This run uses the IHP SG13G2 PDK with a modified .lib file. The gates' delay, capacitance and power values were changed, so the results differ from those of the original IHP SG13G2. The other PDK files (.lef, .gds, wire RC) are unchanged.

`src/rtl/flex_pts_tx_pkg.sv`:
```
// Shared types and legality constants for the flex_pts_tx serial transmitter.
package flex_pts_tx_pkg;

  typedef enum logic [2:0] {
    IDLE   = 3'd0,
    START  = 3'd1,
    DATA   = 3'd2,
    PARITY = 3'd3,
    STOP   = 3'd4
  } state_t;

  localparam int STOP_BITS_MIN  = 1;
  localparam int STOP_BITS_MAX  = 2;
  localparam int NUM_BITS_MIN   = 2;
  localparam int NUM_BITS_MAX   = 32;
  localparam int BIT_CYCLES_MIN = 1;
  localparam int BIT_CYCLES_MAX = 65535;

endpackage

```
`src/rtl/flex_counter.sv`:
```
// Up-counter with synchronous clear, count enable and a programmable wrap value.
module flex_counter #(
  parameter int WIDTH = 4
) (
  input  logic             clk,
  input  logic             rst,
  input  logic             clear,
  input  logic             count_en,
  input  logic [WIDTH-1:0] rollover_val,
  output logic [WIDTH-1:0] count,
  output logic             rollover_flag
);

  // Flag marks the terminal value; the next enabled edge wraps to zero.
  assign rollover_flag = (count == rollover_val);

  always_ff @(posedge clk or posedge rst) begin
    if (rst) begin
      count <= '0;
    end else if (clear) begin
      count <= '0;
    end else if (count_en) begin
      count <= rollover_flag ? '0 : count + WIDTH'(1);
    end
  end

endmodule

```
`src/rtl/flex_pts_tx.sv`:
```
// Parallel-to-serial UART-style transmitter with a one-entry holding register.
// Handshake: a word moves on a rising edge where data_valid and data_ready are both 1.
module flex_pts_tx
  import flex_pts_tx_pkg::*;
#(
  parameter int NUM_BITS   = 8,
  parameter int SHIFT_MSB  = 0,
  parameter int BIT_CYCLES = 4,
  parameter int PARITY_EN  = 0,
  parameter int PARITY_ODD = 0,
  parameter int STOP_BITS  = 1
) (
  input  logic                clk,
  input  logic                rst,
  input  logic [NUM_BITS-1:0] data_in,
  input  logic                data_valid,
  output logic                data_ready,
  output logic                serial_out,
  output logic                busy,
  output logic                frame_done
);

  localparam int BIT_W = 16;
  localparam int IDX_W = 5;

  if (NUM_BITS < NUM_BITS_MIN || NUM_BITS > NUM_BITS_MAX) begin : g_bad_num_bits
    $error("flex_pts_tx: NUM_BITS out of range");
  end
  if (BIT_CYCLES < BIT_CYCLES_MIN || BIT_CYCLES > BIT_CYCLES_MAX) begin : g_bad_bit_cycles
    $error("flex_pts_tx: BIT_CYCLES out of range");
  end
  if (STOP_BITS < STOP_BITS_MIN || STOP_BITS > STOP_BITS_MAX) begin : g_bad_stop_bits
    $error("flex_pts_tx: STOP_BITS must be 1 or 2");
  end

  state_t              state, state_n;
  logic [NUM_BITS-1:0] shift_q, shift_d, shifted, load_word, hold_q;
  logic                parity_q, parity_d;
  logic                hold_full, load, accept, ser_d;
  logic                bit_flag, idx_flag, bit_end, frame_end;
  logic [IDX_W-1:0]    idx_roll;
  logic [BIT_W-1:0]    unused_bit_cnt;
  logic [IDX_W-1:0]    unused_idx_cnt;

  assign busy       = (state != IDLE);
  assign data_ready = !hold_full;
  assign accept     = data_valid && data_ready;
  assign bit_end    = busy && bit_flag;
  assign frame_end  = (state == STOP) && bit_end && idx_flag;
  assign frame_done = frame_end;

  flex_counter #(.WIDTH(BIT_W)) u_bit_cnt (
    .clk           (clk),
    .rst           (rst),
    .clear         (!busy),
    .count_en      (busy),
    .rollover_val  (BIT_W'(BIT_CYCLES - 1)),
    .count         (unused_bit_cnt),
    .rollover_flag (bit_flag)
  );

  // The index counter wraps to zero at the last data bit, so STOP starts from 0.
  always_comb begin
    idx_roll = '0;
    if (state == DATA)      idx_roll = IDX_W'(NUM_BITS - 1);
    else if (state == STOP) idx_roll = IDX_W'(STOP_BITS - 1);
  end

  flex_counter #(.WIDTH(IDX_W)) u_idx_cnt (
    .clk           (clk),
    .rst           (rst),
    .clear         (!busy),
    .count_en      (bit_end && (state == DATA || state == STOP)),
    .rollover_val  (idx_roll),
    .count         (unused_idx_cnt),
    .rollover_flag (idx_flag)
  );

  assign shifted = (SHIFT_MSB != 0) ? {shift_q[NUM_BITS-2:0], 1'b1}
                                    : {1'b1, shift_q[NUM_BITS-1:1]};

  always_comb begin
    state_n   = state;
    shift_d   = shift_q;
    parity_d  = parity_q;
    load      = 1'b0;
    load_word = data_in;
    ser_d     = 1'b1;
    case (state)
      IDLE: begin
        if (accept) begin
          state_n = START;
          load    = 1'b1;
        end
      end
      START: begin
        if (bit_end) state_n = DATA;
      end
      DATA: begin
        if (bit_end) begin
          shift_d = shifted;
          if (idx_flag) state_n = (PARITY_EN != 0) ? PARITY : STOP;
        end
      end
      PARITY: begin
        if (bit_end) state_n = STOP;
      end
      STOP: begin
        if (frame_end) begin
          if (hold_full) begin
            state_n   = START;
            load      = 1'b1;
            load_word = hold_q;
          end else if (data_valid) begin
            state_n = START;
            load    = 1'b1;
          end else begin
            state_n = IDLE;
          end
        end
      end
      default: state_n = IDLE;
    endcase
    if (load) begin
      shift_d  = load_word;
      parity_d = (^load_word) ^ (PARITY_ODD != 0);
    end
    // serial_out is registered from the next state so it lines up with state.
    case (state_n)
      START:   ser_d = 1'b0;
      DATA:    ser_d = (SHIFT_MSB != 0) ? shift_d[NUM_BITS-1] : shift_d[0];
      PARITY:  ser_d = parity_d;
      default: ser_d = 1'b1;
    endcase
  end

  always_ff @(posedge clk or posedge rst) begin
    if (rst) begin
      state      <= IDLE;
      shift_q    <= '1;
      parity_q   <= 1'b0;
      serial_out <= 1'b1;
    end else begin
      state      <= state_n;
      shift_q    <= shift_d;
      parity_q   <= parity_d;
      serial_out <= ser_d;
    end
  end

  // Words accepted mid-frame wait here; a frame-end accept goes straight to the shifter.
  always_ff @(posedge clk or posedge rst) begin
    if (rst) begin
      hold_full <= 1'b0;
      hold_q    <= '0;
    end else if (accept && busy && !frame_end) begin
      hold_full <= 1'b1;
      hold_q    <= data_in;
    end else if (frame_end && hold_full) begin
      hold_full <= 1'b0;
    end
  end

endmodule

```
`config.mk`:
```
export PLATFORM = ihp-sg13g2
export DESIGN_NAME = flex_pts_tx
export DESIGN_NICKNAME = d
export VERILOG_FILES = /design/src/rtl/flex_pts_tx_pkg.sv /design/src/rtl/flex_counter.sv /design/src/rtl/flex_pts_tx.sv
export SDC_FILE = /design/constraint.sdc
export NUM_CORES = 1
export LEC_CHECK = 0
export BUFFER_PORTS_ARGS = -buffer_cell sg13g2_buf_2
export CAP_MARGIN = 10
export CELL_PAD_IN_SITES_DETAIL_PLACEMENT = 0
export CELL_PAD_IN_SITES_GLOBAL_PLACEMENT = 1
export CORE_MARGIN = 17
export CORE_UTILIZATION = 45
export CTS_CLUSTER_SIZE = 4
export DETAILED_ROUTE_END_ITERATION = 8
export HOLD_SLACK_MARGIN = 0.06
export LIB_FILES = /design/modified/sg13g2_stdcell_typ_1p20V_25C.lib
export MAX_ROUTING_LAYER = Metal4
export PLACE_DENSITY_LB_ADDON = 0.08
export SYNTH_ARGS = -nofsm -noshare
export SYNTH_HDL_FRONTEND = slang
export SYNTH_SLANG_ARGS = --single-unit
```
`constraint.sdc`:
```
create_clock -name clk -period 2.17 [get_ports clk]
set_input_delay 0.1085 -clock clk [delete_from_list [all_inputs] [get_ports clk]]
set_output_delay 0.1085 -clock clk [all_outputs]
set_load 0.005 [all_outputs]
```
`ihp-sg13g2_excerpts/config.mk`:
```
# Some lines of ihp-sg13g2/config.mk
# A value set with ?= is a default, which the design's own settings replace.
export DONT_USE_CELLS += \
sg13g2_lgcp_1 \
sg13g2_sighold \
sg13g2_slgcp_1 \
sg13g2_dfrbp_2
export IO_PLACER_V ?= Metal2
export IO_PLACER_H ?= Metal3
export MIN_ROUTING_LAYER    ?= Metal2
export MAX_ROUTING_LAYER    ?= Metal5
```
`ihp-sg13g2_excerpts/tech.lef`:
```
# Some lines of ihp-sg13g2/lef/sg13g2_tech.lef
LAYER Metal2
  TYPE ROUTING ;
  DIRECTION VERTICAL ;
  PITCH 0.48 ;
  WIDTH 0.20 ;
END Metal2
LAYER Metal3
  TYPE ROUTING ;
  DIRECTION HORIZONTAL ;
  PITCH 0.42 ;
  WIDTH 0.20 ;
END Metal3
LAYER Metal4
  TYPE ROUTING ;
  DIRECTION VERTICAL ;
  PITCH 0.48 ;
  WIDTH 0.20 ;
END Metal4
LAYER Metal5
  TYPE ROUTING ;
  DIRECTION HORIZONTAL ;
  PITCH 0.42 ;
  WIDTH 0.20 ;
END Metal5
# Some lines of ihp-sg13g2/lef/sg13g2_stdcell.lef
SITE CoreSite
  CLASS CORE ;
  SIZE 0.48 BY 3.78 ;
END CoreSite
```
`ihp-sg13g2_excerpts/setRC.tcl`:
```
# Some lines of ihp-sg13g2/setRC.tcl
# Resistance in kohm and capacitance in pF, per um of wire. Final timing uses extracted values instead.
set_layer_rc -layer Metal2 -resistance 2.53519E-03 -capacitance 1.69121E-04
set_layer_rc -layer Metal3 -resistance 1.54329E-03 -capacitance 1.82832E-04
set_layer_rc -layer Metal4 -resistance 6.31424E-04 -capacitance 1.66454E-04
set_layer_rc -layer Metal5 -resistance 6.84051E-04 -capacitance 8.57431E-05
set_wire_rc -signal -resistance 2.07259E-03 -capacitance 1.73072E-04
set_wire_rc -clock -resistance 2.48603E-03 -capacitance 1.44812E-04
```
`ihp-sg13g2_excerpts/modified/cells.lib`:
```
/* modified .lib (not the original values) */
/* Excerpt of the modified library that the flow read. It holds, for a selection of cell families,
   the type with the most instances after synthesis of run 1. It also covers part of the worst setup
   path after layout of run 1. Delay tables are given for some arcs of that path, cut to the rows
   and columns near its slews and loads. Of an arc's conditions, only those that set its delay on
   the path are kept. The other tables are samples, cut to their first index points. Other cells,
   attributes and tables are omitted. */
/* /design/modified/sg13g2_stdcell_typ_1p20V_25C.lib (modified) */
library (sg13g2_stdcell_typ_1p20V_25C) {
  delay_model : table_lookup;
  capacitive_load_unit (1,pf);
  leakage_power_unit : "1pW";
  time_unit : "1ns";
  voltage_unit : "1V";
  nom_voltage : 1.2;
  power_lut_template (POWER_7x7ds1) {
    variable_1 : input_transition_time;
    variable_2 : total_output_net_capacitance;
  }
  lu_table_template (TIMING_DELAY_7x7ds1) {
    variable_1 : input_net_transition;
    variable_2 : total_output_net_capacitance;
  }
  power_lut_template (passive_POWER_7x1ds1) {
    variable_1 : input_transition_time;
  }
  cell (sg13g2_a21o_1) {
    area : 12.7008;
    pin (X) {
      direction : "output";
      function : "((A1*A2)+B1)";
      timing () {
        related_pin : "A2";
        timing_sense : positive_unate;
        timing_type : combinational;
        when : "!B1";
        cell_fall (TIMING_DELAY_7x7ds1) {
          index_1 ("0.0186, 0.0966, 0.174");
          index_2 ("0.001, 0.0234");
          values ( \
            "0.110608, 0.181536", \
            "0.144984, 0.216636", \
            "0.168908, 0.242074" \
          );
        }
      }
    }
    pin (A1) {
      direction : "input";
      capacitance : 0.00391332;
    }
    pin (A2) {
      direction : "input";
      capacitance : 0.00404257;
    }
    pin (B1) {
      direction : "input";
      capacitance : 0.00378955;
    }
  }
  cell (sg13g2_a21oi_1) {
    area : 9.072;
    cell_leakage_power : 224.375;
    pin (Y) {
      direction : "output";
      function : "!((A1*A2)+B1)";
    }
    pin (A1) {
      direction : "input";
      capacitance : 0.00434004;
    }
    pin (A2) {
      direction : "input";
      capacitance : 0.00439127;
    }
    pin (B1) {
      direction : "input";
      capacitance : 0.00414474;
    }
  }
  cell (sg13g2_a221oi_1) {
    area : 14.5152;
    pin (Y) {
      direction : "output";
      function : "!((A1*A2)+(B1*B2)+C1)";
      timing () {
        related_pin : "A2";
        timing_sense : negative_unate;
        timing_type : combinational;
        when : "(A1 * B1 * !B2 * !C1)";
        cell_rise (TIMING_DELAY_7x7ds1) {
          index_1 ("0.174, 0.3294, 0.6408");
          index_2 ("0.001, 0.0234");
          values ( \
            "0.186395, 0.410544", \
            "0.22025, 0.457093", \
            "0.26557, 0.535289" \
          );
        }
      }
    }
    pin (A1) {
      direction : "input";
      capacitance : 0.00427183;
    }
    pin (A2) {
      direction : "input";
      capacitance : 0.00432356;
    }
    pin (B1) {
      direction : "input";
      capacitance : 0.00421132;
    }
    pin (B2) {
      direction : "input";
      capacitance : 0.00434965;
    }
    pin (C1) {
      direction : "input";
      capacitance : 0.0041125;
    }
  }
  cell (sg13g2_a22oi_1) {
    area : 10.8486;
    pin (Y) {
      direction : "output";
      function : "!((A1*A2)+(B1*B2))";
      timing () {
        related_pin : "B1";
        timing_sense : negative_unate;
        timing_type : combinational;
        when : "(A1 * !A2)";
        cell_fall (TIMING_DELAY_7x7ds1) {
          index_1 ("0.174, 0.3294, 0.6408");
          index_2 ("0.0234, 0.039, 0.0648");
          values ( \
            "0.221492, 0.295942, 0.413801", \
            "0.278416, 0.362039, 0.487995", \
            "0.367036, 0.469927, 0.615106" \
          );
        }
      }
    }
    pin (A1) {
      direction : "input";
      capacitance : 0.0044692;
    }
    pin (A2) {
      direction : "input";
      capacitance : 0.00445779;
    }
    pin (B1) {
      direction : "input";
      capacitance : 0.00437453;
    }
    pin (B2) {
      direction : "input";
      capacitance : 0.00434216;
    }
  }
  cell (sg13g2_and4_1) {
    area : 14.5152;
    cell_leakage_power : 173.176;
    pin (X) {
      direction : "output";
      function : "(A*B*C*D)";
      timing () {
        related_pin : "A";
        timing_sense : positive_unate;
        timing_type : combinational;
        cell_rise (TIMING_DELAY_7x7ds1) {
          index_1 ("0.0186, 0.0966, 0.174");
          index_2 ("0.001, 0.0234, 0.039");
          values ( \
            "0.103543, 0.178951, 0.220418", \
            "0.130913, 0.206946, 0.248339", \
            "0.153267, 0.230134, 0.271803" \
          );
        }
      }
    }
    pin (A) {
      direction : "input";
      capacitance : 0.00244086;
    }
    pin (B) {
      direction : "input";
      capacitance : 0.00257066;
    }
    pin (C) {
      direction : "input";
      capacitance : 0.00256593;
    }
    pin (D) {
      direction : "input";
      capacitance : 0.00257412;
    }
  }
  cell (sg13g2_buf_1) {
    area : 7.2576;
    cell_leakage_power : 166.579;
    pin (X) {
      direction : "output";
      function : "A";
      timing () {
        related_pin : "A";
        timing_sense : positive_unate;
        timing_type : combinational;
        cell_rise (TIMING_DELAY_7x7ds1) {
          index_1 ("0.0186, 0.0966, 0.174");
          index_2 ("0.001, 0.0234");
          values ( \
            "0.0432398, 0.100324", \
            "0.0721876, 0.129828", \
            "0.0902956, 0.148578" \
          );
        }
      }
    }
    pin (A) {
      direction : "input";
      capacitance : 0.00264817;
    }
  }
  cell (sg13g2_dfrbpq_1) {
    area : 48.9888;
    cell_leakage_power : 724.933;
    pin (Q) {
      direction : "output";
      function : "IQ";
      timing () {
        related_pin : "CLK";
        timing_sense : non_unate;
        timing_type : rising_edge;
        cell_rise (TIMING_DELAY_7x7ds1) {
          index_1 ("0.0186, 0.0966, 0.174");
          index_2 ("0.0234, 0.039, 0.0648, 0.108");
          values ( \
            "0.263652, 0.315198, 0.400723, 0.542978", \
            "0.309045, 0.360729, 0.445829, 0.588178", \
            "0.339448, 0.391118, 0.476205, 0.61851" \
          );
        }
      }
    }
    pin (CLK) {
      direction : "input";
      capacitance : 0.00299125;
      internal_power () {
        rise_power (passive_POWER_7x1ds1) {
          index_1 ("0.0186, 0.0966, 0.174");
          values ( \
            "0.0124829, 0.0120464, 0.0120762" \
          );
        }
      }
    }
    pin (D) {
      direction : "input";
      capacitance : 0.00153319;
    }
    pin (RESET_B) {
      direction : "input";
      capacitance : 0.00549359;
    }
    ff (IQ,IQN) {
      clear : "RESET_B'";
      clocked_on : "CLK";
      next_state : "D";
    }
  }
  cell (sg13g2_inv_1) {
    area : 5.4432;
    cell_leakage_power : 99.5451;
    pin (Y) {
      direction : "output";
      function : "!(A)";
      timing () {
        related_pin : "A";
        timing_sense : negative_unate;
        timing_type : combinational;
        cell_rise (TIMING_DELAY_7x7ds1) {
          index_1 ("0.0186, 0.0966, 0.174");
          index_2 ("0.001, 0.0234");
          values ( \
            "0.0240607, 0.0993294", \
            "0.0466051, 0.149033", \
            "0.0578674, 0.188405" \
          );
        }
      }
    }
    pin (A) {
      direction : "input";
      capacitance : 0.00384238;
    }
  }
  cell (sg13g2_mux2_1) {
    area : 18.144;
    cell_leakage_power : 364.582;
    pin (X) {
      direction : "output";
      function : "(!S*A0)+(S*A1)";
      timing () {
        related_pin : "A0";
        timing_sense : positive_unate;
        timing_type : combinational;
        cell_rise (TIMING_DELAY_7x7ds1) {
          index_1 ("0.0186, 0.0966");
          index_2 ("0.001, 0.0234, 0.039");
          values ( \
            "0.0699862, 0.132546, 0.171869", \
            "0.101446, 0.1643, 0.203709" \
          );
        }
      }
      internal_power () {
        related_pin : "S";
        rise_power (POWER_7x7ds1) {
          index_1 ("0.0186, 0.0966");
          index_2 ("0.001, 0.0234, 0.039");
          values ( \
            "0.0172459, 0.017969, 0.0180213", \
            "0.0170723, 0.0177588, 0.0178697" \
          );
        }
      }
    }
    pin (A0) {
      direction : "input";
      capacitance : 0.0035313;
    }
    pin (A1) {
      direction : "input";
      capacitance : 0.00366345;
    }
    pin (S) {
      direction : "input";
      capacitance : 0.00641389;
    }
  }
  cell (sg13g2_nand2_1) {
    area : 7.2576;
    cell_leakage_power : 179.553;
    pin (Y) {
      direction : "output";
      function : "!(A*B)";
    }
    pin (A) {
      direction : "input";
      capacitance : 0.00314566;
    }
    pin (B) {
      direction : "input";
      capacitance : 0.00324615;
    }
  }
  cell (sg13g2_nand2b_2) {
    area : 14.5152;
    pin (Y) {
      direction : "output";
      function : "!(!A_N*B)";
      timing () {
        related_pin : "A_N";
        timing_sense : positive_unate;
        timing_type : combinational;
        cell_rise (TIMING_DELAY_7x7ds1) {
          index_1 ("0.174, 0.3294, 0.6408");
          index_2 ("0.001, 0.0468");
          values ( \
            "0.107154, 0.163226", \
            "0.138071, 0.196312", \
            "0.182173, 0.245353" \
          );
        }
      }
    }
    pin (A_N) {
      direction : "input";
      capacitance : 0.00239765;
    }
    pin (B) {
      direction : "input";
      capacitance : 0.00612107;
    }
  }
  cell (sg13g2_nor2_1) {
    area : 7.2576;
    cell_leakage_power : 135.165;
    pin (Y) {
      direction : "output";
      function : "!(A+B)";
      timing () {
        related_pin : "A";
        timing_sense : negative_unate;
        timing_type : combinational;
        cell_rise (TIMING_DELAY_7x7ds1) {
          index_1 ("0.0186, 0.0966");
          index_2 ("0.001, 0.0234, 0.039");
          values ( \
            "0.0264272, 0.108938, 0.165498", \
            "0.0413347, 0.128545, 0.185296" \
          );
        }
      }
    }
    pin (A) {
      direction : "input";
      capacitance : 0.00383126;
    }
    pin (B) {
      direction : "input";
      capacitance : 0.00367802;
    }
  }
  cell (sg13g2_o21ai_1) {
    area : 9.072;
    cell_leakage_power : 214.022;
    pin (Y) {
      direction : "output";
      function : "!((A1+A2)*B1)";
      timing () {
        related_pin : "A2";
        timing_sense : negative_unate;
        timing_type : combinational;
        cell_fall (TIMING_DELAY_7x7ds1) {
          index_1 ("0.0186, 0.0966");
          index_2 ("0.001, 0.0234, 0.039");
          values ( \
            "0.0373563, 0.126989, 0.187967", \
            "0.0594373, 0.160304, 0.222069" \
          );
        }
      }
    }
    pin (A1) {
      direction : "input";
      capacitance : 0.00411329;
    }
    pin (A2) {
      direction : "input";
      capacitance : 0.00407553;
    }
    pin (B1) {
      direction : "input";
      capacitance : 0.00391575;
    }
  }
  cell (sg13g2_or4_1) {
    area : 14.5152;
    cell_leakage_power : 153.895;
    pin (X) {
      direction : "output";
      function : "(A+B+C+D)";
      timing () {
        related_pin : "A";
        timing_sense : positive_unate;
        timing_type : combinational;
        cell_rise (TIMING_DELAY_7x7ds1) {
          index_1 ("0.0186, 0.0966");
          index_2 ("0.001, 0.0234");
          values ( \
            "0.044583, 0.0905461", \
            "0.0730158, 0.118878" \
          );
        }
      }
    }
    pin (A) {
      direction : "input";
      capacitance : 0.00339008;
    }
    pin (B) {
      direction : "input";
      capacitance : 0.00327127;
    }
    pin (C) {
      direction : "input";
      capacitance : 0.00322835;
    }
    pin (D) {
      direction : "input";
      capacitance : 0.0031208;
    }
  }
  cell (sg13g2_xnor2_1) {
    area : 14.5152;
    cell_leakage_power : 278.517;
    pin (Y) {
      direction : "output";
      function : "!(A^B)";
      timing () {
        related_pin : "A";
        timing_sense : non_unate;
        timing_type : combinational;
        cell_rise (TIMING_DELAY_7x7ds1) {
          index_1 ("0.0186, 0.0966");
          index_2 ("0.001, 0.0234");
          values ( \
            "0.0353575, 0.12117", \
            "0.0532596, 0.142079" \
          );
        }
      }
      internal_power () {
        related_pin : "B";
        rise_power (POWER_7x7ds1) {
          index_1 ("0.0186, 0.0966");
          index_2 ("0.001, 0.0234");
          values ( \
            "0.00851149, 0.00847611", \
            "0.00815069, 0.00831938" \
          );
        }
      }
    }
    pin (A) {
      direction : "input";
      capacitance : 0.00758942;
    }
    pin (B) {
      direction : "input";
      capacitance : 0.00686922;
    }
  }
}
```
Results with the modified .lib:
**Word-level counts from Yosys, hierarchy flattened**

Cells that the tools add are included.

- Equal/unequal tests: 10
- Reduce and logical (&&, ||, !) cells: 18
- Muxes and demuxes: 30
- Add/subtract/negate cells: 2

Operators by type and width:

| operator | count |
|---|---|
| $mux 8 | 6 |
| $mux 16 | 2 |
| $mux 3 | 7 |
| $add 16x1->16 const B | 1 |
| $eq 16x2->1 const B | 1 |
| $mux 5 | 3 |
| $pmux 3 s5 | 1 |
| $eq 3x2->1 const B | 4 |
| $mux 1 | 9 |
| $logic_and 1x1->1 | 8 |
| $reduce_xor 8->1 | 1 |
| $eq 3x1->1 const B | 2 |
| $reduce_bool 2->1 | 3 |
| $add 5x1->5 const B | 1 |
| $eq 5x3->1 | 1 |
| $eq 3x3->1 const B | 1 |
| $logic_not 3->1 | 1 |
| $pmux 1 s3 | 1 |
| $reduce_bool 3->1 | 1 |
| $logic_not 1->1 | 2 |
| $ne 2x1->1 const B | 1 |
| $pmux 1 s2 | 1 |
| $reduce_and 2->1 | 1 |
| $logic_or 1x1->1 | 1 |

- Output and inout bits: 4
- Flip-flop bits (word level): 43
- Input port bits: 11

**Depth between registers and ports, before layout**

Gate-level depths: netlist of run 1.

- Depth after elaboration: 9
- Depth in mapped cells: 8
- Gate-level depth less buffers: 6

**Cells and area by module**

A second synthesis of run 1 with hierarchy kept.

- Cell total of the unflattened synthesis: 290
- Area total of the unflattened synthesis: 4759.1 um^2

Modules (own cells, without submodules):

| module | cells an instance | seq. area each (um^2) | times used | area each (um^2) |
|---|---|---|---|---|
| flex_pts_tx | 127 | 1077.8 | 1 | 2313.3 |
| flex_counter (u_bit_cnt) | 128 | 783.8 | 1 | 1903.3 |
| flex_counter (u_idx_cnt) | 35 | 244.9 | 1 | 542.5 |

**Worst setup path before layout of run 1**

OpenSTA, ideal clock, no wires.

- Path type: flip-flop to flip-flop
- Start: register state[0]
- End: register shift_q[1]
- Setup slack: 615 ps
- Cell stages (with the launch flop): 7
- Arrival: 1383 ps
- Library setup time: 172 ps
- Clock period less this slack: 1555 ps
- Path buffers: 0
- Cells stage by stage: dfrbpq_1 nand2b_2 o21ai_1 a21o_1 o21ai_1 a22oi_1 a221oi_1

- Longest elaborated chain between the ends: 8
- Elaborated cells between the ends (all ways): 17

Ends and longest elaborated chain:

| what | RTL line | source |
|---|---|---|
| start, declared | flex_pts_tx.sv:36 | `state_t state, state_n;` |
| start signal, assigned | flex_pts_tx.sv:144 | `state <= state_n;` |
| $eq 3x2->1 or $reduce_bool 3->1 (tied branches) | flex_pts_tx.sv:65, flex_pts_tx.sv:89, flex_pts_tx.sv:45 |  |
| $mux 3 or $logic_and 1x1->1 (tied branches) | flex_pts_tx.sv:65, flex_pts_tx.sv:48 |  |
| $eq 5x3->1 or $logic_and 1x1->1 (tied branches) | flex_counter.sv:15, flex_pts_tx.sv:49 |  |
| $logic_and 1x1->1 | flex_pts_tx.sv:49 | `assign frame_end = (state == STOP) && bit_end && idx_flag;` |
| $mux 1 | flex_pts_tx.sv:109 | `if (frame_end) begin` |
| $pmux 1 s2 | flex_pts_tx.sv:89 | `case (state)` |
| $reduce_bool 2->1 (no source line) | -- |  |
| $reduce_and 2->1 (no source line) | -- |  |
| end signal, assigned | flex_pts_tx.sv:145 | `shift_q <= shift_d;` |
| end, declared | flex_pts_tx.sv:37 | `logic [NUM_BITS-1:0] shift_q, shift_d, shifted, load_word, hold_q;` |

Several ways; a longest one is shown, not always the timed one.
A chain may end at the register's enable or synchronous reset.

**Worst setup path in the final report of run 1**

- Start: register state[0]
- End: register shift_q[4]

Same word-level chain as after synthesis.

**The excerpt's cells in the synthesized netlist of run 1**

Instances and area:

| cell type | count | area (um^2) |
|---|---|---|
| dfrbpq_1 | 43 | 2106.5 |
| nor2_1 | 34 | 246.8 |
| inv_1 | 23 | 125.2 |
| mux2_1 | 21 | 381.0 |
| xnor2_1 | 20 | 290.3 |
| nand2_1 | 13 | 94.3 |
| o21ai_1 | 11 | 99.8 |
| a21oi_1 | 10 | 90.7 |
| a221oi_1 | 9 | 130.6 |
| buf_1 | 7 | 50.8 |
| and4_1 | 4 | 58.1 |
| or4_1 | 3 | 43.5 |
| a21o_1 | 2 | 25.4 |
| a22oi_1 | 2 | 21.7 |
| nand2b_2 | 1 | 14.5 |
| other types (13) | 50 | 571.5 |
| all cells | 253 | 4350.9 |

**Worst setup path after layout of run 1, arc by arc**

With extracted wires. A load is pins plus wire; the timer also models wire resistance, so a delay can differ from the table's value at that load.

- Path type: flip-flop to flip-flop
- Clock arrival at the launching flip-flop: 0.2031 ns

Arcs:

| cell type | timing arc | edges | input wire delay (ns) | slew at the input (ns) | fanout | load (pF) | cell delay (ns) | output arrival (ns) |
|---|---|---|---|---|---|---|---|---|
| dfrbpq_1 | CLK->Q | rise->rise | 0.0000 | 0.0387 | 8 | 0.0397 | 0.3289 | 0.5320 |
| nand2b_2 | A_N->Y | rise->rise | 0.0004 | 0.1972 | 6 | 0.0287 | 0.1457 | 0.6780 |
| o21ai_1 | A2->Y | rise->fall | 0.0001 | 0.0611 | 2 | 0.0103 | 0.0892 | 0.7673 |
| a21o_1 | A2->X | fall->fall | 0.0001 | 0.0882 | 3 | 0.0144 | 0.1842 | 0.9516 |
| o21ai_1 | A1->Y | fall->rise | 0.0001 | 0.0666 | 6 | 0.0344 | 0.3035 | 1.2553 |
| a22oi_1 | B1->Y | rise->fall | 0.0002 | 0.3444 | 6 | 0.0375 | 0.3586 | 1.6141 |
| a221oi_1 | A2->Y | fall->rise | 0.0008 | 0.2906 | 1 | 0.0025 | 0.2277 | 1.8426 |

- Arrival: 1.8426 ns
- Required time: 2.2008 ns
- Setup slack: 0.3582 ns

Results with the modified .lib:
==> results of run 1 <==
cell families (layout without fill, tap and decap cells):
kind of cell | Yosys count | count (layout)
flip-flops | 43 | 43
AND/OR/NAND/NOR | 92 | 92
multiplexers | 21 | 21
AO/OA/AOI/OAI | 35 | 35
XOR/XNOR | 30 | 30
buffers and inverters | 32 | 66
per-stage QoR:
| stage | hold slack [ns] | cells |
|---|---|---|
| floorplan | 0.234 | 253 |
| global placement | 0.301 | 273 |
| detailed placement | 0.307 | 273 |
| CTS | 0.0847 | 287 |
| global route | 0.0836 | 287 |
| finish | 0.0938 | 287 |
worst min path at each step:
stage / endpoint / slack [ns] / startpoint
floorplan: hold_full / 0.23 / data_valid
global placement: hold_full / 0.30 / data_valid
detailed placement: hold_full / 0.31 / data_valid
CTS: hold_full / 0.08 / data_valid
global route: hold_q[7] / 0.08 / data_in[7]
finish: hold_full / 0.09 / data_valid
per-layer routing:
layer,vias to the layer above,global-route usage,part of all wire
Metal4,0,0,0.029
Metal3,38,0.0952,0.46
Metal5,-,-,0
Metal1,976,-,-
Metal2,825,0.142,0.51
registers in the layout, summed over array words and instances, names as in the netlist:
register / cells
hold_full: 1
hold_q: 8
parity_q: 1
serial_out: 1
shift_q: 8
state: 3
u_bit_cnt.count: 16
u_idx_cnt.count: 5
power by group through the flow:
stage	Clock, mW	Sequential [mW]	Combinational, mW
after detailed placement	0	1.60	0.682
after global placement	0	1.60	0.683
final	0.478	1.59	0.679
after CTS	0.487	1.59	0.687
after floorplan	0	1.58	0.575
after global routing	0.520	1.60	0.747
final cells by class:
type,count,area [µm²],area share
flip-flops and latches,43,2110,0.452
multi-input cells,178,2020,0.433
repair buffers,29,236,0.0506
clock buffers,14,176,0.0377
inverters,23,125,0.0268
worst min-delay path, stage by stage:
cell	delay, ns
buf_2	0.06
a21oi_1	0.08
nor2_1	0.02
layout by cell type (no fill, tap or decap), types with 11 or more instances in the layout:
cell type | netlist | routed
o21ai_1 | 11 | 11
dfrbpq_1 | 43 | 43
mux2_1 | 21 | 21
nor2_1 | 34 | 34
xnor2_1 | 20 | 20
buf_1 | 7 | 15
nand2_1 | 13 | 13
inv_1 | 23 | 23
buf_2 | 0 | 19
==> flow_summary.toml, run 1 <==
[run_status]
status = "finished, final reports clean"

[floorplanning]
die_y_um = 132
num_rows = 25
start_util = 0.470
ios = 15
nWellTaps = 0
dieArea_um2 = 17500
coreArea_um2 = 9250
die_x_um = 132

[pwr]
ir_drop_mv = 3.57
switching_power_mw = 0.640
power_leakage_nw = 379
p_seq_frac = 0.578
power.density_nw_per_um2 = 588
power.internal_mw = 2.10
swShare = 0.233
power.share.clock = 0.174
total_power_mw = 2.74
p_comb_frac = 0.248

[yosys]
synth.mux.area_fraction = 0.0876
yosysSeqAreaShare = 0.484
synth-simple-area-share = 0.189
ys_ff_latch = 43
synth_top_area_cell = "dfrbpq_1"
yosys-top-cells-count = "dfrbpq_1, nor2_1, inv_1"
synth-main-ff-cell = "dfrbpq_1"
ys_types = 28
yosysMostFrequentCell = "dfrbpq_1"
yosysWarnings = 1
synth_top_area_frac = 0.484
syn-num-nets = 264
synth_compound_area_frac = 0.0880
synth_comb_area_leader = "simple AND/OR/NAND/NOR gates"
synth_cells = 253
synth_area_leaders = "dfrbpq_1, mux2_1, xnor2_1, nor2_1, xor2_1"
syn-cell-area_um2 = 4350
avgSynthCellArea_um2 = 17.2
synth-xor-area-share = 0.100

[flow_run]
drv_cap = 0

[clocking]
cts_buffers = 9
post_cts_resized = 0
cts_setup_buffers = 0
root_buffer = "buf_4"
clkSinkCount = 43
clk_latency_ns = 0.21
cts_tree = "built"
cts_buffer_depth = 2
cts.hold.buffers_added = 0
path_clk_slew_ns = 0.04
cts_max_level = 3

[setup_path]
regToRegSetupSlack_ns = 0.36
cp-startpoint = "state[0]"
cpMaxStageDelayCell = "a22oi_1"
startpoint_type = "flop"
cp-endpoint = "shift_q[4]"
r2r.worst_path.cells = 6
critPathMaxStageDelay_ns = 0.36
cpLargestDelayFamily = "compound AO/OA/AOI/OAI gates"
crit_path_max_fanout = 8
cp-end-kind = "flop"
crit_buf_inv = 0
cp.required_ns = 2.20
worstPathArrival_ns = 1.84
path_depth = 6
worstSetupPathType = "flop to flop"
r2r-start = "state[0]"
reg2reg_to = "shift_q[4]"
path_cells = "nand2b_2 > o21ai_1 > a21o_1 > o21ai_1 > a22oi_1 > a221oi_1"
crit_top_cell = "o21ai_1"

[cells_and_area]
nNetsFinal = 295
n_antenna_cell = 0
syn_to_final_growth_pct = 7.21
final_area_um2 = 4660
drive_gt1_frac = 0.105
fin_util = 0.504
nFillCells = 552

[timing]
rsz0062_at_grt = "false"
worst_pin_slew_ns = 0.389
hold_violations = 0
drv_fanout = 0
fin_crit_sh = 0.835
period_needed_ns = 1.81
relSlewSlack = 0.845
fmax_ghz = 0.552
setup_ws_ns = 0.358
final-setup-viol-count = 0
slew_viol_final = 0
skew_ns = 0.00763
fin_tns_setup_ns = 0

[grt]
grt_antenna_before_repair = 0
grt_use_total = 0.0805
grt_pass1_vias = 1954
grt_max_degree = 9
grt-ovfl-total = 0
grt_first_pass_wirelength_mm = 11.3

[routing]
via_per_inst = 6.41
dr_wl_metal3_mm = 3.11
wirelength_mm = 6.73
drt-initial-drc-count = 71
avgRoutedWirePerCell_um = 23.4
metal4RoutedLength_um = 194
detail-route-antenna-nets = 0
drt-pass1-iter-count = 4
wl_metal2_mm = 3.42
route.detailed.drc = 0
vias = 1839

[place]
place_congestion = 0.575
io_buffers = 14
dpl.hpwl_mm = 5.08
place_ws_ns = 0.380
placed_cell_area_um2 = 4490

[min_path]
hold_path_class = "primary input to flop"
hold-path-cell-count = 3
Power figures use the tool's default switching activity.
==> run 2, diff against run 1 <==
clock period = 1.7 ns   (was 2.17 ns; I/O delays follow)
Results with the modified .lib:
==> run 2 against run 1 <==
Effect of this change: power up 29%; design area up 2.0%; worst hold slack worse by 0.019 ns; first-iteration DRC count up 73%; register-to-register slack worse by 0.19 ns; critical endpoint unchanged; largest cell class unchanged.
==> flow_summary.toml, run 2 (synthesis results as in run 1) <==
[run_status]
status = "finished, final reports clean"

[place]
placed_cell_area_um2 = 4550
place_congestion = 0.575
dpl.hpwl_mm = 5.20
place_ws_ns = 0.0400
io_buffers = 14

[timing]
setup_ws_ns = 0.165
drv_fanout = 0
slew_viol_final = 0
relSlewSlack = 0.896
period_needed_ns = 1.54
hold_violations = 0
skew_ns = 0.00602
fin_tns_setup_ns = 0
fin_crit_sh = 0.903
worst_pin_slew_ns = 0.262
final-setup-viol-count = 0
rsz0062_at_grt = "false"
fmax_ghz = 0.651

[pwr]
power.internal_mw = 2.70
power_leakage_nw = 374
total_power_mw = 3.53
swShare = 0.235
power.share.clock = 0.171
power.density_nw_per_um2 = 743
switching_power_mw = 0.829
p_comb_frac = 0.262
ir_drop_mv = 8.26
p_seq_frac = 0.567

[setup_path]
cp.required_ns = 1.73
worstSetupPathType = "flop to flop"
startpoint_type = "flop"
cp-end-kind = "flop"
crit_path_max_fanout = 8
worstPathArrival_ns = 1.56

[flow_run]
drv_cap = 0

[clocking]
path_clk_slew_ns = 0.04
cts_tree = "built"
root_buffer = "buf_4"
cts_buffer_depth = 2
clkSinkCount = 43
clk_latency_ns = 0.20
cts_max_level = 3
cts_buffers = 9

[floorplanning]
start_util = 0.470
die_x_um = 132
nWellTaps = 0
num_rows = 25
dieArea_um2 = 17500
die_y_um = 132
coreArea_um2 = 9250
ios = 15

[cells_and_area]
final_area_um2 = 4760
multi_input_area_um2 = 2020
largestRegisters = "u_bit_cnt.count: 16 flops, hold_q: 8 flops, shift_q: 8 flops"
largest-register = "u_bit_cnt.count"
largest_reg_flops = 16
syn_to_final_growth_pct = 9.38
final_cell_mix = "dfrbpq_1, nor2_1, inv_1, buf_2"
nFillCells = 548
drive_gt1_frac = 0.117
nNetsFinal = 306
n_antenna_cell = 0
mostFrequentLayoutCell = "dfrbpq_1"
regArea_um2 = 2110

[min_path]
hold_path_class = "primary input to flop"

[routing]
avgRoutedWirePerCell_um = 23.3
wirelength_mm = 6.93
detail-route-antenna-nets = 0
drt-pass1-iter-count = 4
drt-initial-drc-count = 123
route.detailed.drc = 0
via_per_inst = 6.21
vias = 1851

[grt]
grt-ovfl-total = 0
grt_first_pass_wirelength_mm = 11.7
grt_antenna_before_repair = 0
grt_pass1_vias = 1986
grt_max_degree = 9
grt_use_total = 0.0821
run 2: cell count changes in the layout (fill, tap and decap cells not counted):
cell and change:
buf_1 +6, buf_2 +4, buf_4 +1
run 2: worst max-delay path: stages, from the launching register on:
cell and delay [ns]:
dfrbpq_1 0.25, nand2b_2 0.10, o21ai_1 0.15, a21o_1 0.20, or4_1 0.10, buf_1 0.22
mux2_1 0.21, a221oi_1 0.14
run 2: area by class of cell:
class                      count  area share
clock buffer                  14      0.0370
multi-input combinational    178       0.425
timing repair buffer          40      0.0694
sequential                    43       0.443
inverter                      23      0.0263
run 2: power by group through the flow:
stage	logic (mW)	registers, mW	clock network [mW]
2_1_floorplan	0.734	2.01	0
3_3_place_gp	0.928	2.02	0
3_5_place_dp	0.921	2.02	0
4_1_cts	0.929	2.01	0.621
5_1_grt	1.01	2.02	0.666
6_report	0.926	2.00	0.605
run 2: worst paths after layout:
check,startpoint,cells after the start,slack (ns),end
setup / recovery,state[1],7,0.16,shift_q[4]
hold / removal,data_valid,3,0.07,hold_full
setup reg to reg,state[1],7,0.16,shift_q[4]
hold reg to reg,shift_q[7],2,0.33,shift_q[6]
max in group asynchronous,rst,4,1.02,hold_q[0]
min in group asynchronous,rst,2,0.29,shift_q[4]
run 2: repair_timing:
item,4_1_cts,5_1_grt
pin swaps,1,1
setup endpoints to repair,1,3
hold buffers,0,0
gates resized for setup,0,0
setup buffers,1,2
run 2: metal layers:
layer / track usage / wire, µm
Metal5: - / 0
Metal4: 0.000536 / 108
Metal3: 0.0976 / 3210
Metal2: 0.143 / 3610
run 2: stage by stage:
| step | hold slack, ns | util | instances |
|---|---|---|---|
| floorplan | 0.210 | - | 253 |
| global placement | 0.277 | 0.492 | 281 |
| detailed placement | 0.292 | 0.492 | 281 |
| CTS | 0.0679 | 0.513 | 296 |
| global route | 0.0611 | 0.514 | 298 |
| finish | 0.0744 | 0.514 | 298 |
==> run 3, diff against run 2 <==
CORE_UTILIZATION = 44   (was 45)
clock period = 1.3 ns   (was 1.7 ns; I/O delays follow)
Results with the modified .lib:
==> run 3 against run 2 <==
Effect of this change: the flow now finishes with violations (negative setup slack); global-route usage increased by 0.56 points; sequential cell count unchanged; worst hold slack improved by 0.011 ns; combinational power increased by 58%; design area increased by 14%; non-clock buffer count increased by 57; setup slack got worse by 0.21 ns; die area increased by 1.7%; critical endpoint is now shift_q[5]; largest power group unchanged.
==> flow_summary.toml, run 3 (synthesis results as in run 1) <==
[run_status]
violations = "negative setup slack"
status = "complete, but fails checks"

[setup_path]
crit_buf_inv = 2
reg2reg_to = "shift_q[5]"
r2r-start = "u_idx_cnt.count[0]"
startpoint_type = "flop"
worstPathArrival_ns = 1.37
cp.required_ns = 1.33
worstSetupPathType = "flop to flop"
regToRegSetupSlack_ns = -0.04
r2r.worst_path.cells = 8
cp-end-kind = "flop"
crit_path_max_fanout = 8
path_cells = "nand3_1 > or3_1 > a21o_1 > buf_1 > or4_1 > buf_8 > mux2_1 > a221oi_1"
critPathMaxStageDelay_ns = 0.24
cpMaxStageDelayCell = "dfrbpq_2"
cpLargestDelayFamily = "simple AND/OR/NAND/NOR gates"

[pwr]
p_seq_frac = 0.535
swShare = 0.239
power.share.clock = 0.167
total_power_mw = 4.91
ir_drop_mv = 5.85
power.density_nw_per_um2 = 902
power_leakage_nw = 349
power.internal_mw = 3.73
switching_power_mw = 1.17
p_comb_frac = 0.298

[cells_and_area]
fin_util = 0.582
n_antenna_cell = 0
multi_input_area_um2 = 2090
largestRegisters = "u_bit_cnt.count: 16 flops, hold_q: 8 flops, shift_q: 8 flops"
final_area_um2 = 5440
largest_reg_flops = 16
mostFrequentLayoutCell = "buf_1"
drive_gt1_frac = 0.174
final_cell_mix = "buf_1, dfrbpq_1, nor2_1, buf_2, inv_1"
regArea_um2 = 2120
nFillCells = 508
nNetsFinal = 363
syn_to_final_growth_pct = 25.0
largest-register = "u_bit_cnt.count"

[min_path]
hold_path_class = "primary input to flop"
min_to = "hold_q[0]"
hold-path-cell-count = 2
hold_start = "data_in[0]"

[clocking]
cts_buffers = 9
path_clk_slew_ns = 0.04
clk_latency_ns = 0.20
cts_buffer_depth = 2
root_buffer = "buf_4"
cts_max_level = 3
cts_tree = "built"
clkSinkCount = 43

[place]
place_ws_ns = -0.0702
place_congestion = 0.574
io_buffers = 14
placed_cell_area_um2 = 4950
dpl.hpwl_mm = 5.87

[routing]
via_per_inst = 5.66
detail-route-antenna-nets = 0
vias = 2021
dr_wl_metal3_mm = 3.48
route.detailed.drc = 0
metal4RoutedLength_um = 86
avgRoutedWirePerCell_um = 21.2
wl_metal2_mm = 4.02
drt-pass1-iter-count = 4
wirelength_mm = 7.58
drt-initial-drc-count = 135

[timing]
slew_viol_final = 0
setup_ws_ns = -0.0434
fmax_ghz = 0.744
fin_crit_sh = 1.03
timing.hold.ws_ns = 0.0852
relSlewSlack = 0.906
period_needed_ns = 1.34
drv_fanout = 0
worst_pin_slew_ns = 0.236
rsz0062_at_grt = "true"
skew_ns = 0.00480
hold_violations = 0
final-setup-viol-count = 14

[floorplanning]
die_x_um = 133
start_util = 0.466
dieArea_um2 = 17800
ios = 15
die_y_um = 133
num_rows = 25
coreArea_um2 = 9340
nWellTaps = 0

[grt]
grt_antenna_before_repair = 0
grt_first_pass_wirelength_mm = 12.6
grt_max_degree = 9
grt-ovfl-total = 0
grt_pass1_vias = 2125
grt_use_total = 0.0878

[flow_run]
drv_cap = 0
run 3: changes by cell type in the layout (fill, tap and decap cells not counted), sizes merged:
| cell | previous run | this run |
|---|---|---|
| dlygate4sd3 | 0 | 8 |
| buf | 54 | 105 |
run 3: final cells by class:
cell class,instances,share of cell area
Sequential cell,43,0.390
Inverter,23,0.0234
Multi-Input combinational cell,178,0.384
Timing Repair Buffer,97,0.168
Clock buffer,16,0.0350
run 3: per-layer routing:
| layer | up-vias | GRT usage | share of wire |
|---|---|---|---|
| Metal4 | 0 | 0 | 0.011 |
| Metal3 | 26 | 0.102 | 0.46 |
| Metal2 | 884 | 0.157 | 0.53 |
| Metal5 | - | - | 0 |
| Metal1 | 1111 | - | - |
run 3: metrics by stage:
| stage | TNS [ns] | cells |
|---|---|---|
| 6_report | -0.228 | 357 |
| 5_1_grt | -1.70 | 357 |
| 4_1_cts | -0.122 | 350 |
| 3_5_place_dp | -0.253 | 324 |
| 3_3_place_gp | 0 | 324 |
| 2_1_floorplan | -2.43 | 253 |
run 3: repair_timing:
item,in CTS,in global routing
setup endpoints to repair,7,25
hold buffers,7,1
hold endpoints to repair,7,1
pin swaps,5,11
gates resized for setup,3,17
setup buffers,3,7
run 3: how the worst max path moves through the flow:
stage                  startpoint          to  slack, ns  depth (start not counted)
6_report       u_idx_cnt.count[0]  shift_q[5]      -0.04                          8
5_1_grt                  state[0]   hold_q[0]      -0.13                          9
4_1_cts        u_idx_cnt.count[0]  shift_q[5]      -0.05                          8
3_5_place_dp   u_idx_cnt.count[0]  shift_q[5]      -0.07                          8
3_3_place_gp   u_idx_cnt.count[2]  shift_q[6]      0.007                          8
2_1_floorplan            state[0]  shift_q[1]      -0.19                          6
run 3: worst reg2reg max path: cells and delay by family (launching register included):
family | cells | stage delay, ns
flops | 1 | 0.24
buf+inv | 2 | 0.16
compound gates | 2 | 0.31
mux | 1 | 0.12
simple gates | 3 | 0.35
run 3: power by group through the flow:
| stage | sequential [mW] | clock [mW] | combinational [mW] |
|---|---|---|---|
| floorplan | 2.63 | 0 | 0.972 |
| global placement | 2.64 | 0 | 1.37 |
| detailed placement | 2.65 | 0 | 1.37 |
| CTS | 2.62 | 0.832 | 1.41 |
| global route | 2.65 | 0.890 | 1.59 |
| finish | 2.63 | 0.818 | 1.46 |
